`src/rtl/tx_link_scheduler.sv`:
```
// Symbol-rate scheduler: arbitrates two frame requesters onto one 8b/10b symbol stream.
// Emits IDLE/STP/payload/END symbols and inserts SKP ordered sets between frames.
module tx_link_scheduler #(
  parameter int unsigned SLOT         = 10,
  parameter int unsigned SKP_INTERVAL = 64
) (
  input  logic       clk,
  input  logic       rst,
  input  logic       enb,
  input  logic       reqA,
  input  logic       reqB,
  input  logic [3:0] lenA,
  input  logic [3:0] lenB,
  input  logic [7:0] dataA,
  input  logic [7:0] dataB,
  output logic       grantA,
  output logic       grantB,
  output logic       popA,
  output logic       popB,
  output logic [7:0] dataOut,
  output logic       K,
  output logic       symStb,
  output logic       busy
);

  localparam int unsigned SW = (SLOT > 1) ? $clog2(SLOT) : 1;
  localparam int unsigned CW = $clog2(SKP_INTERVAL + 1);

  localparam logic [2:0] S_IDLE = 3'd0;
  localparam logic [2:0] S_STP  = 3'd1;
  localparam logic [2:0] S_PAY  = 3'd2;
  localparam logic [2:0] S_END  = 3'd3;
  localparam logic [2:0] S_COM  = 3'd4;
  localparam logic [2:0] S_SKP  = 3'd5;

  logic [SW-1:0] r_slot;
  logic [2:0]    r_state;
  logic          r_owner;  // 0 = A, 1 = B
  logic          r_rr;     // round-robin pointer: requester preferred on contention
  logic [3:0]    r_rem;
  logic [CW-1:0] r_skp;
  logic [7:0]    r_data;
  logic          r_k;
  logic          r_stb;
  logic          r_popA;
  logic          r_popB;

  logic          w_bnd;
  logic          w_skp_due;
  logic          w_pick;
  logic [2:0]    w_state_d;
  logic          w_owner_d;
  logic          w_rr_d;
  logic [3:0]    w_rem_d;
  logic [CW-1:0] w_skp_d;
  logic [7:0]    w_data_d;
  logic          w_k_d;
  logic          w_popA_d;
  logic          w_popB_d;

  assign w_bnd     = enb && (r_slot == SW'(SLOT - 1));
  assign w_skp_due = (r_skp >= CW'(SKP_INTERVAL));
  assign w_pick    = (reqA && reqB) ? r_rr : reqB;

  always_comb begin
    w_state_d = r_state;
    w_owner_d = r_owner;
    w_rr_d    = r_rr;
    w_rem_d   = r_rem;
    w_popA_d  = 1'b0;
    w_popB_d  = 1'b0;
    case (r_state)
      // Frame gaps are the only points where SKP sets or new frames may start.
      S_IDLE, S_END, S_SKP: begin
        if (w_skp_due) begin
          w_state_d = S_COM;
        end else if (reqA || reqB) begin
          w_state_d = S_STP;
          w_owner_d = w_pick;
          w_rr_d    = ~w_pick;
          w_rem_d   = w_pick ? lenB : lenA;
        end else begin
          w_state_d = S_IDLE;
        end
      end
      S_COM: w_state_d = S_SKP;
      S_STP, S_PAY: begin
        if (r_rem == 4'd0) begin
          w_state_d = S_END;
        end else begin
          w_state_d = S_PAY;
          w_rem_d   = r_rem - 4'd1;
          w_popA_d  = ~r_owner;
          w_popB_d  = r_owner;
        end
      end
      default: w_state_d = S_IDLE;
    endcase
  end

  always_comb begin
    w_data_d = 8'h7C;
    w_k_d    = 1'b1;
    case (w_state_d)
      S_STP:   w_data_d = 8'hFB;
      S_PAY: begin
        w_data_d = w_owner_d ? dataB : dataA;
        w_k_d    = 1'b0;
      end
      S_END:   w_data_d = 8'hFD;
      S_COM:   w_data_d = 8'hBC;
      S_SKP:   w_data_d = 8'h1C;
      default: w_data_d = 8'h7C;
    endcase
  end

  always_comb begin
    if (w_state_d == S_SKP) begin
      w_skp_d = '0;
    end else if (r_skp < CW'(SKP_INTERVAL)) begin
      w_skp_d = r_skp + CW'(1);
    end else begin
      w_skp_d = r_skp;
    end
  end

  always_ff @(posedge clk or negedge rst) begin
    if (!rst) begin
      r_slot  <= '0;
      r_state <= S_IDLE;
      r_owner <= 1'b0;
      r_rr    <= 1'b0;
      r_rem   <= 4'd0;
      r_skp   <= '0;
      r_data  <= 8'h7C;
      r_k     <= 1'b1;
      r_stb   <= 1'b0;
      r_popA  <= 1'b0;
      r_popB  <= 1'b0;
    end else if (enb) begin
      r_slot <= w_bnd ? '0 : r_slot + SW'(1);
      r_stb  <= w_bnd;
      r_popA <= w_bnd & w_popA_d;
      r_popB <= w_bnd & w_popB_d;
      if (w_bnd) begin
        r_state <= w_state_d;
        r_owner <= w_owner_d;
        r_rr    <= w_rr_d;
        r_rem   <= w_rem_d;
        r_skp   <= w_skp_d;
        r_data  <= w_data_d;
        r_k     <= w_k_d;
      end
    end
  end

  // Pulses are held while disabled, so gate them to keep them silent during the freeze.
  assign symStb  = r_stb & enb;
  assign popA    = r_popA & enb;
  assign popB    = r_popB & enb;
  assign dataOut = r_data;
  assign K       = r_k;
  assign grantA  = (r_state == S_STP || r_state == S_PAY || r_state == S_END) && !r_owner;
  assign grantB  = (r_state == S_STP || r_state == S_PAY || r_state == S_END) && r_owner;
  assign busy    = (r_state != S_IDLE);

endmodule

```
`config.mk`:
```
export PLATFORM = ihp-sg13g2
export DESIGN_NAME = tx_link_scheduler
export DESIGN_NICKNAME = d
export VERILOG_FILES = /design/src/rtl/tx_link_scheduler.sv
export SDC_FILE = /design/constraint.sdc
export NUM_CORES = 1
export LEC_CHECK = 0
export BUFFER_PORTS_ARGS = -buffer_cell sg13g2_buf_1
export CORE_MARGIN = 22
export CORE_UTILIZATION = 35
export DETAILED_ROUTE_END_ITERATION = 6
export PLACE_DENSITY = 0.53
export SLEW_MARGIN = 10
export SYNTH_ARGS = -nofsm -noshare
export SYNTH_HDL_FRONTEND = slang
export SYNTH_SLANG_ARGS = --single-unit
```
`constraint.sdc`:
```
create_clock -name clk -period 1.4 [get_ports clk]
set_input_delay 0.14 -clock clk [delete_from_list [all_inputs] [get_ports clk]]
set_output_delay 0.14 -clock clk [all_outputs]
set_load 0.01 [all_outputs]
```
* After elaboration in Yosys (flattened, before gate mapping)
Cells that the tools add are included.
** Cells by class
- Add/subtract/negate cells :: 3
- Multipliers :: 0
- Div/mod/pow operators :: 0
- $lt $le $gt $ge :: 2
- Eq/ne operators :: 14
- Shift operators :: 0
- Multiplexer cells :: 23
- Bitwise logic cells :: 8
- Reduce and logical (&&, ||, !) cells :: 19
** Operators by type and width (count)
- $pmux W8 S5 :: 1
- $mux W4 :: 5
- $mux W7 :: 2
- $eq A3 B2 Y1 const B :: 4
- $eq A3 B3 Y1 const B :: 4
- $mux W1 :: 11
- $pmux W3 S3 :: 1
- $mux W8 :: 1
- $pmux W4 S2 :: 1
- $add A7 B1 Y7 const B :: 1
- $ge A7 B7 Y1 const B :: 1
- $lt A7 B7 Y1 const B :: 1
- $eq A3 B1 Y1 const B :: 2
- $ne A2 B2 Y1 const B :: 3
- $reduce_and A6 Y1 :: 1
- $and A1 B1 Y1 :: 5
- $reduce_and A5 Y1 :: 1
- $add A4 B1 Y4 const B :: 1
- $eq A4 B4 Y1 const B :: 1
- $logic_and A1 B1 Y1 :: 4
- $logic_not A4 Y1 :: 1
- $reduce_bool A2 Y1 :: 2
- $sub A4 B1 Y4 const B :: 1
- $logic_not A3 Y1 :: 1
- 9 further kinds :: 13
** Word-level totals
- Register bits after elaboration :: 32
- Bits in latches :: 0
- Memory bits (writable) :: 0
- Memory bits (read-only) :: 0
- Bits of input ports :: 29
- Output and inout port bits :: 15
- Logic and storage cells :: 80
- Memories :: 0

* Depth between registers and ports, before layout
Gate-level depths: netlist of the first run.
- Word-level depth :: 7
- Depth in mapped cells :: 7

* Least setup slack after synthesis of the first run
No wires, ideal clock.
- Path type :: register to register
- Start :: register r_state[1]
- End :: register r_data[1] (netlist: dataOut[1])
- Setup time :: 0.135 ns
- Arrival time :: 1.003 ns
- Data required time :: 1.265 ns
- Setup slack :: 0.263 ns
- Stages on the path, launching flop included :: 7
- Buffers on the path :: 1
- Path through :: dfrbpq_1 xor2_1 a21o_2 nand4_1 buf_4 nand4_1 nand4_1
** On the way
- Cells in the longest elaborated chain, start to end :: 5
- Elaborated cells on any way between the ends :: 17
** RTL lines
- from (decl) :: line 37 : logic [2:0] r_state;
- from (signal assigned) :: line 146 : r_state <= w_state_d;
- $eq A3 B2 Y1, or another cell as far along :: line 72 : case (r_state)
- $reduce_or A3 Y1 / $reduce_or A2 Y1 (equally long branches) :: line 72
- $pmux W3 S3 / $mux W1 (equally long branches) :: line 72
- $eq A3 B3 Y1, or another cell as far along :: line 104 : case (w_state_d)
- $pmux W8 S5 (*) :: line 104
- to (signal assigned) :: line 151 : r_data <= w_data_d;
- to (decl) :: line 42 : logic [7:0] r_data;
Mark *: on every way between the ends. The rest lies on a longest branch, timed or not.
A chain may end at the register's enable or synchronous reset.

* Worst setup path in the final report of the first run
- Start :: register r_state[0]
- End :: register r_data[1] (netlist: dataOut[1])
Same word-level chain as after synthesis.

==> run_results.csv, run 1 <==
group,metric,value,unit
critical_path,timing.rr.end,"dataOut[1]",
detailed_routing,detail_route.drc_violations,0,
clock_tree,clk_latency,0.23,ns
timing,holdWs,0.1155,ns
finish,multi_input_area,1686,sq um
critical_path,slowest_delay,0.26,ns
timing,fin_worst_skew,0.004348,ns
placed_design,finalWeightedCongestion,0.4940,
min_path,worstHoldEndpoint,"dataOut[0]",
timing,hold_viol_final,0,
global_routing,grt_pass1_vias,1854,
global_routing,grt_antenna_before_repair,0,
logic_synthesis,yosysSeqAreaShare,45.22,%
clock_tree,cts-root-buf,"buf_4",
critical_path,endpoint_kind,"register",
power,ir_drop,5.619,mV
timing,slew_viol_final,0,
timing,worstMarginPinSlew,0.2993,ns
critical_path,cp-start-kind,"register",
clock_tree,cts_sinks,32,
global_routing,gr-total-overflow,0,
logic_synthesis,syn_area,3467,sq um
floorplan,core,9765,sq um
logic_synthesis,ys_types,28,
logic_synthesis,synth.avg_cell_area,14.95,sq um
floorplan,die_w,143.5,um
finish,nets,334,
timing,fin_tns_setup,0,ns
logic_synthesis,synthTopCellsByArea,"dfrbpq_1 (45%), o21ai_1 (6.8%), nand3_1 (4.4%), nand2_1 (4.4%), inv_1 (3.6%)",
min_path,whs_path_depth,3,
power,p_leak,0.3638,uW
global_routing,busiest_layer,"Metal2",
clock_tree,hold_buffers,0,
logic_synthesis,yosys_warnings,1,
critical_path,rr_startpoint,"r_state[0]",
power,total_power,3136,uW
detailed_routing,drtAntennaViolNets,0,
floorplan,tapCellCount,0,
finish,antenna_cells,0,
floorplan,die_h,143.5,um
logic_synthesis,ys_ff_latch,32,
clock_tree,cts.clk_slew.worst_paths,0.04,ns
global_routing,use_metal2,12.30,%
finish,seqCellArea,1568,sq um
logic_synthesis,synth_commonest_cells,"dfrbpq_1 (32), o21ai_1 (26), inv_1 (23)",
critical_path,slowest_stage,"dfrbpq_1",
placed_design,dp_worst_setup_slack,0.1589,ns
logic_synthesis,syn-num-nets,261,
critical_path,r2r_slack,0.14,ns
min_path,worstHoldStart,"dataA[0]",
power,power_density,775.7,nW/um^2
critical_path,crit_type,"reg2reg",
finish,post-route-util,41.40,%
clock_tree,cts_tree,"done",
finish,drive_gt1_share,5.281,%
clock_tree,ctsResizeCount,0,
detailed_routing,wl_metal4,123,um
global_routing,metal4_usage,0.3268,%
detailed_routing,drt_pass1_iterations,4,
critical_path,crit_chain,"xnor2_1 > nor3_1 > buf_1 > nand3_1 > a21o_1 > nand4_1",
critical_path,cp_max_fo,7,
detailed_routing,metal3_length,3.314,mm
clock_tree,post-cts-setup-buffer-count,0,
finish,fillers,647,
global_routing,grtUsageTotal,5.207,%
timing,drv_fanout,0,
clock_tree,numCtsBuffers,9,
critical_path,critical-path-top-delay-family,"simple AND/OR/NAND/NOR gates",
critical_path,cp_num_buf_inv,1,
timing,finalSetupViolations,0,
global_routing,grt_pass1_wl,11.48,mm
critical_path,ff2ff_path_depth,6,
detailed_routing,wl_metal2,4.047,mm
floorplan,start_util,35.51,%
detailed_routing,drt_iter0_drc,97,
critical_path,required,1.50,ns
timing,fin_crit,1.255,ns
floorplan,dieArea,20600,sq um
job,max_cap_violations,0,
clock_tree,clk_path_buf_depth,2,
placed_design,port-buffer-count,43,
run_status,status,"finished clean",
logic_synthesis,synth_top_area_cell,"dfrbpq_1",
timing,fmaxAchievable,0.7966,GHz
logic_synthesis,yosysTopAreaCellShare,45.22,%
timing,fin_crit_sh,89.67,%
clock_tree,h-tree-depth,3,
timing,slew_headroom,88.06,%
global_routing,grtUsagemetal3,8.673,%
logic_synthesis,netlist_instances,232,
min_path,min_path_type,"in2reg",
floorplan,io_pins,44,
detailed_routing,wirelength,7.485,mm
critical_path,cp_data_arrival_time,1.35,ns
detailed_routing,vias,1829,
timing,setup_ws,0.1447,ns
global_routing,grt_max_degree,9,
detailed_routing,wl_per_cell,24.70,um
timing,rsz0062_at_grt,"false",
floorplan,num_rows,26,
detailed_routing,via_per_inst,6.036,
logic_synthesis,post-synth-top-count-cell,"dfrbpq_1",
placed_design,dp_hpwl,6.037,mm
finish,syn_to_final_growth,16.59,%
logic_synthesis,synth_ff_type,"dfrbpq_1",
## layout by cell type (no fill, tap or decap), types with 9 or more instances in the layout
cell type / count
a21o_1: 9
a21oi_1: 9
a22oi_1: 9
buf_1: 69
buf_4: 10
dfrbpq_1: 32
inv_1: 23
nand2_1: 21
nand2b_1: 9
nand3_1: 17
nand4_1: 9
o21ai_1: 26
## layout make-up
type | instances | share of cell area, %
clock buffer | 9 | 3.232
inverter | 23 | 3.097
multi-input combinational | 167 | 41.70
sequential | 32 | 38.78
timing repair buffer | 72 | 13.20
## cell families (layout without fill, tap and decap cells)
family | after synthesis | count (layout) | share of synthesized area [%]
muxes | 5 | 5 | 2.617
DFF | 32 | 32 | 45.22
xor gates and xnor gates | 4 | 4 | 1.675
buffers and inverters | 33 | 104 | 6.175
AOI/OAI and AO/OA | 59 | 59 | 17.78
and+or+nand+nor | 99 | 99 | 26.53
## stage by stage
| stage | std cells | area [sq um] |
|---|---|---|
| after CTS | 303 | 4042 |
| after global placement | 294 | 3912 |
| final | 303 | 4042 |
| after detailed placement | 294 | 3912 |
| after global routing | 303 | 4042 |
| after floorplan | 232 | 3467 |
## worst max-delay path by stage
stage	startpoint	endpoint	cells past startpoint
3_3_place_gp	r_state[0]	dataOut[1]	6
3_5_place_dp	r_state[1]	dataOut[1]	7
2_1_floorplan	r_state[1]	dataOut[1]	6
4_1_cts	r_state[1]	dataOut[1]	7
5_1_grt	r_state[0]	dataOut[1]	6
6_report	r_state[0]	dataOut[1]	6
## worst reg2reg max path, delay by kind of cell (launching register included)
family	cells	stage delay (ns)
buffers and inverters	1	0.19
xor gates and xnor gates	1	0.16
and+or+nand+nor	3	0.39
AOI/OAI and AO/OA	1	0.13
DFF	1	0.26
## report_power, final
part	total (uW)	switching (uW)	internal, uW
Clock	451	216	234
Combinational	930	537	393
Sequential	1750	161	1590
Total	3140	914	2220
## flip-flops by register name, indices dropped and copies added, names as in the netlist
name	count
dataOut	8
r_skp	7
r_rem	4
r_slot	4
r_state	3
K	1
r_owner	1
r_popA	1
r_popB	1
r_rr	1
r_stb	1
## layer usage
layer | share of wire, % | vias to the layer above
Metal1 | - | 987
Metal2 | 54 | 819
Metal3 | 44 | 23
Metal4 | 1.6 | 0
Metal5 | 0 | -
Power figures use the tool's default switching activity.
==> run 2: changes to the inputs <==
- SETUP_SLACK_MARGIN: not set -> 0.5
==> run 2 against run 1 <==
Register-to-register slack gained 0.06 ns. Count of clock-buffer cells in the layout increased by 4. Utilization is 7.1 points higher. Clock skew grew 0.0013 ns. Routed wire length up 16%. Clock power is 13% higher. Largest power group unchanged. Die area unchanged. Setup slack gained 0.065 ns. Final area rose by 17%. Cell count is 15% higher. Non-clock buffer count up 42. Combinational power up 46%.
==> run_results.csv, run 2 (synthesized netlist as in run 1, its figures left out) <==
group,metric,value,unit
clock_tree,clk_path_buf_depth,2,
critical_path,cp_max_fo,6,
finish,largest_reg_flops,8,
timing,slew_headroom,89.99,%
clock_tree,cts.clk_slew.worst_paths,0.04,ns
placed_design,port-buffer-count,43,
critical_path,slowest_delay,0.23,ns
clock_tree,numCtsBuffers,9,
critical_path,cp_num_buf_inv,1,
floorplan,start_util,35.51,%
detailed_routing,wl_metal4,371,um
timing,worstMarginPinSlew,0.2509,ns
min_path,min_path_type,"in2reg",
power,p_leak,0.3365,uW
detailed_routing,detail_route.drc_violations,0,
timing,hold_viol_final,0,
placed_design,finalWeightedCongestion,0.4694,
detailed_routing,wirelength,8.655,mm
global_routing,grt_pass1_wl,12.82,mm
timing,fin_worst_skew,0.005664,ns
clock_tree,clk_latency,0.23,ns
power,ir_drop,9.521,mV
critical_path,cp_data_arrival_time,1.28,ns
finish,antenna_cells,0,
global_routing,grt_max_degree,9,
timing,fin_crit_sh,85.03,%
placed_design,placed_cell_area,3970,sq um
job,max_cap_violations,0,
placed_design,dp_hpwl,6.147,mm
critical_path,required,1.49,ns
run_status,status,"finished clean",
detailed_routing,vias,2063,
detailed_routing,wl_metal2,4.803,mm
floorplan,tapCellCount,0,
placed_design,dp_cells,292,
detailed_routing,drtAntennaViolNets,0,
global_routing,gr-total-overflow,0,
finish,fin_cells,349,
global_routing,grtUsageTotal,5.741,%
detailed_routing,drt_iter0_drc,107,
timing,fmaxAchievable,0.8401,GHz
clock_tree,hold_buffers,0,
finish,nets,376,
detailed_routing,wl_per_cell,24.80,um
floorplan,num_rows,26,
floorplan,die_w,143.5,um
clock_tree,cts-root-buf,"buf_4",
finish,mostFrequentLayoutCell,"buf_1",
floorplan,core,9765,sq um
global_routing,grt_antenna_before_repair,0,
critical_path,slowest_stage,"dfrbpq_2",
floorplan,die_h,143.5,um
clock_tree,h-tree-depth,3,
detailed_routing,via_per_inst,5.911,
critical_path,critical-path-top-delay-family,"compound AO/OA/AOI/OAI gates",
critical_path,crit_type,"reg2reg",
floorplan,dieArea,20600,sq um
floorplan,io_pins,44,
detailed_routing,metal3_length,3.481,mm
finish,drive_gt1_share,20.06,%
finish,syn_to_final_growth,36.68,%
clock_tree,cts_sinks,32,
finish,final_cell_area,4739,sq um
power,power_density,765.9,nW/um^2
critical_path,cp-start-kind,"register",
timing,finalSetupViolations,0,
critical_path,r2r_slack,0.21,ns
finish,layout_common_cells,"buf_1 (85), dfrbpq_1 (26), o21ai_1 (26)",
clock_tree,cts_tree,"done",
timing,fin_tns_setup,0,ns
timing,fin_crit,1.190,ns
finish,post-route-util,48.53,%
detailed_routing,drt_pass1_iterations,4,
critical_path,endpoint_kind,"register",
timing,slew_viol_final,0,
global_routing,grt_pass1_vias,2043,
timing,rsz0062_at_grt,"true",
critical_path,crit_chain,"xor2_1 > a21o_2 > nand4_1 > buf_2 > and2_2 > a221oi_1",
timing,drv_fanout,0,
-- run 2: layout make-up --
type                       count  area, sq um
fill                         602         5026
multi-input combinational    167         1785
sequential                    32         1579
timing repair buffer         114         1089
clock buffer                  13        159.7
inverter                      23        127.0
-- run 2: power breakdown --
group	switching, uW	internal [uW]
logic	693	669
clock network	241	267
registers	152	1610
total	1090	2540
-- run 2: what timing repair did --
action / 4_1_cts / 5_1_grt
setup buffers: 29 / 15
pin swaps: 22 / 24
gates resized for setup: 31 / 23
setup endpoints to repair: 30 / 31
-- run 2: path summary, 6_finish.rpt --
path / from / to / cells past startpoint
worst min-delay path: dataA[0] / dataOut[0] / 3
max in group asynchronous: rst / r_slot[1] / 2
min in group asynchronous: rst / K / 1
worst max register to register: r_state[1] / dataOut[6] / 6
worst min register to register: r_slot[2] / r_slot[2] / 1
worst max-delay path: r_state[1] / dataOut[6] / 6
-- run 2: worst register-to-register path, stage delays in order (launching register included) --
cell and delay (ns):
dfrbpq_2 0.23, xor2_1 0.16, a21o_2 0.16, nand4_1 0.13, buf_2 0.14, and2_2 0.10
a221oi_1 0.13
-- run 2: layer usage --
metal   global-route usage, %  share of wire [%]
Metal5                      0                  0
Metal2                  15.13                 55
Metal4                 0.3035                4.3
Metal3                  8.427                 40
-- run 2: through the flow --
step                hold slack [ns]  total power, uW  setup slack [ns]
finish                       0.1156             3630            0.2096
global route                 0.1113             3836            0.1483
CTS                          0.1039             3428            0.2592
detailed placement           0.2816             2738            0.1816
global placement             0.2848             2740            0.1724
floorplan                    0.2132             2442            0.3132
==> run 3: changes to the inputs <==
==> constraint.sdc (replaced) <==
create_clock -name clk -period 1.45 [get_ports clk]
set_input_delay 0.0725 -clock clk [delete_from_list [all_inputs] [get_ports clk]]
set_output_delay 0.0725 -clock clk [all_outputs]
set_load 0.01 [all_outputs]
==> run 3 against run 2 <==
Fmax about the same. First-iteration DRC count down 0.93%. Register-to-register slack better by 0.05 ns. Highest routed layer unchanged. Critical path depth unchanged. Total power down 5.3%. Worst hold slack worse by 0.070 ns. Global-route usage up 0.13 points. Via count down 3.7%.
==> run_results.csv, run 3 (synthesized netlist as in run 1, its figures left out) <==
group,metric,value,unit
global_routing,grt_max_degree,9,
critical_path,crit_chain,"buf_1 > or3_1 > buf_2 > nor2_2 > nand4_1 > nand3_1",
detailed_routing,drt_pass1_iterations,4,
clock_tree,hold_buffers,0,
critical_path,cp_data_arrival_time,1.30,ns
detailed_routing,drt_iter0_drc,106,
power,ir_drop,8.743,mV
clock_tree,cts_sinks,32,
global_routing,grtUsageTotal,5.866,%
global_routing,gr-total-overflow,0,
floorplan,core,9765,sq um
critical_path,timing.rr.end,"dataOut[4]",
clock_tree,numCtsBuffers,9,
clock_tree,clk_path_buf_depth,2,
timing,slew_viol_final,0,
clock_tree,cts-root-buf,"buf_4",
global_routing,grt_antenna_before_repair,0,
floorplan,num_rows,26,
timing,fin_crit_sh,82.03,%
critical_path,ff2ff_path_depth,6,
detailed_routing,wl_metal2,4.706,mm
timing,fin_worst_skew,0.007867,ns
critical_path,cp_max_fo,8,
placed_design,finalWeightedCongestion,0.4770,
min_path,worstHoldStart,"dataA[0]",
min_path,worstHoldEndpoint,"dataOut[0]",
finish,syn_to_final_growth,33.54,%
critical_path,critical-path-top-delay-family,"simple AND/OR/NAND/NOR gates",
critical_path,cp-start-kind,"register",
finish,mostFrequentLayoutCell,"buf_1",
timing,drv_fanout,0,
timing,fin_tns_setup,0,ns
floorplan,io_pins,44,
detailed_routing,wl_metal4,391,um
critical_path,r2r_slack,0.26,ns
power,p_sw,1034,uW
detailed_routing,via_per_inst,5.790,
detailed_routing,wl_per_cell,25.24,um
placed_design,dp_hpwl,6.155,mm
placed_design,dp_cells,290,
clock_tree,clk_latency,0.23,ns
finish,layout_common_cells,"buf_1 (83), o21ai_1 (26), dfrbpq_1 (25)",
power,p_clk_share,15.0,%
finish,drive_gt1_share,19.24,%
clock_tree,h-tree-depth,3,
timing,fin_crit,1.189,ns
finish,nets,367,
clock_tree,cts.clk_slew.worst_paths,0.04,ns
clock_tree,cts_tree,"done",
global_routing,grt_pass1_wl,12.95,mm
detailed_routing,wirelength,8.658,mm
critical_path,slowest_stage,"or3_1",
finish,fin_cells,343,
floorplan,die_h,143.5,um
power,p_leak,0.3379,uW
timing,hold_viol_final,0,
finish,final_cell_area,4630,sq um
timing,worstMarginPinSlew,0.2803,ns
finish,antenna_cells,0,
placed_design,placed_cell_area,3935,sq um
critical_path,cp_num_buf_inv,2,
floorplan,die_w,143.5,um
detailed_routing,metal3_length,3.561,mm
global_routing,grt_pass1_vias,2060,
critical_path,required,1.56,ns
timing,slew_headroom,88.82,%
min_path,min_path_type,"in2reg",
floorplan,tapCellCount,0,
floorplan,dieArea,20600,sq um
detailed_routing,vias,1986,
timing,finalSetupViolations,0,
critical_path,crit_type,"reg2reg",
critical_path,endpoint_kind,"register",
placed_design,port-buffer-count,43,
floorplan,start_util,35.51,%
job,max_cap_violations,0,
power,p_comb_share,35.6,%
detailed_routing,drtAntennaViolNets,0,
power,switching_share,30.08,%
critical_path,slowest_delay,0.24,ns
run_status,status,"finished clean",
detailed_routing,detail_route.drc_violations,0,
power,power_density,742.6,nW/um^2
finish,largest_reg_flops,8,
timing,rsz0062_at_grt,"true",
power,sequentialPowerShare,49.4,%
min_path,whs_path_depth,3,
critical_path,rr_startpoint,"r_state[2]",
timing,fmaxAchievable,0.8407,GHz
power,intPower,2404,uW
run 3: cell types whose count changed in the layout (fill, tap and decap cells not counted), sizes merged:
cell  delta
buf      -6
run 3: layer usage:
metal	part of all wire (%)	vias up	track usage, %
Metal5	0	-	0
Metal4	4.5	0	0.5369
Metal2	54	882	15.01
Metal1	-	1062	-
Metal3	41	42	8.778
run 3: layout make-up:
class | instances | area (sq um)
clock buffer | 16 | 181.4
fill | 617 | 5135
inverter | 23 | 125.2
multi-input combinational | 167 | 1780
sequential | 32 | 1580
timing repair buffer | 105 | 963.4
run 3: repair_timing:
action,in CTS,in global routing
endpoints found under the setup margin,29,28
gates resized for setup,28,19
setup buffers,31,6
pin swaps,27,10
run 3: worst max path at each step:
stage	endpoint	depth (start not counted)	slack, ns	startpoint
2_1_floorplan	dataOut[6]	5	0.36	r_state[1]
4_1_cts	dataOut[7]	7	0.30	r_state[1]
5_1_grt	dataOut[1]	7	0.19	r_state[1]
6_report	dataOut[4]	6	0.26	r_state[2]
3_5_place_dp	dataOut[7]	7	0.16	r_state[2]
3_3_place_gp	dataOut[2]	7	0.15	r_state[1]
run 3: metrics by stage:
stage | util, % | setup slack, ns | total power (uW) | hold slack (ns)
2_1_floorplan | - | 0.3632 | 2340 | 0.1457
3_3_place_gp | 40.30 | 0.1488 | 2629 | 0.2728
3_5_place_dp | 40.30 | 0.1580 | 2627 | 0.2791
4_1_cts | 46.02 | 0.3024 | 3323 | 0.03696
5_1_grt | 47.42 | 0.1902 | 3627 | 0.03639
6_report | 47.42 | 0.2605 | 3438 | 0.04537
run 3: worst reg2reg max path: stages, from the launching register on:
cell and delay, ns:
dfrbpq_2 0.22, buf_1 0.17, or3_1 0.24, buf_2 0.11
nor2_2 0.11, nand4_1 0.16, nand3_1 0.08
run 3: power groups by stage:
stage	Clock [uW]	Sequential [uW]	Combinational, uW
final	515	1700	1230
after global routing	568	1720	1340
after CTS	527	1690	1100
after detailed placement	0	1730	899
after global placement	0	1720	905
after floorplan	0	1690	652
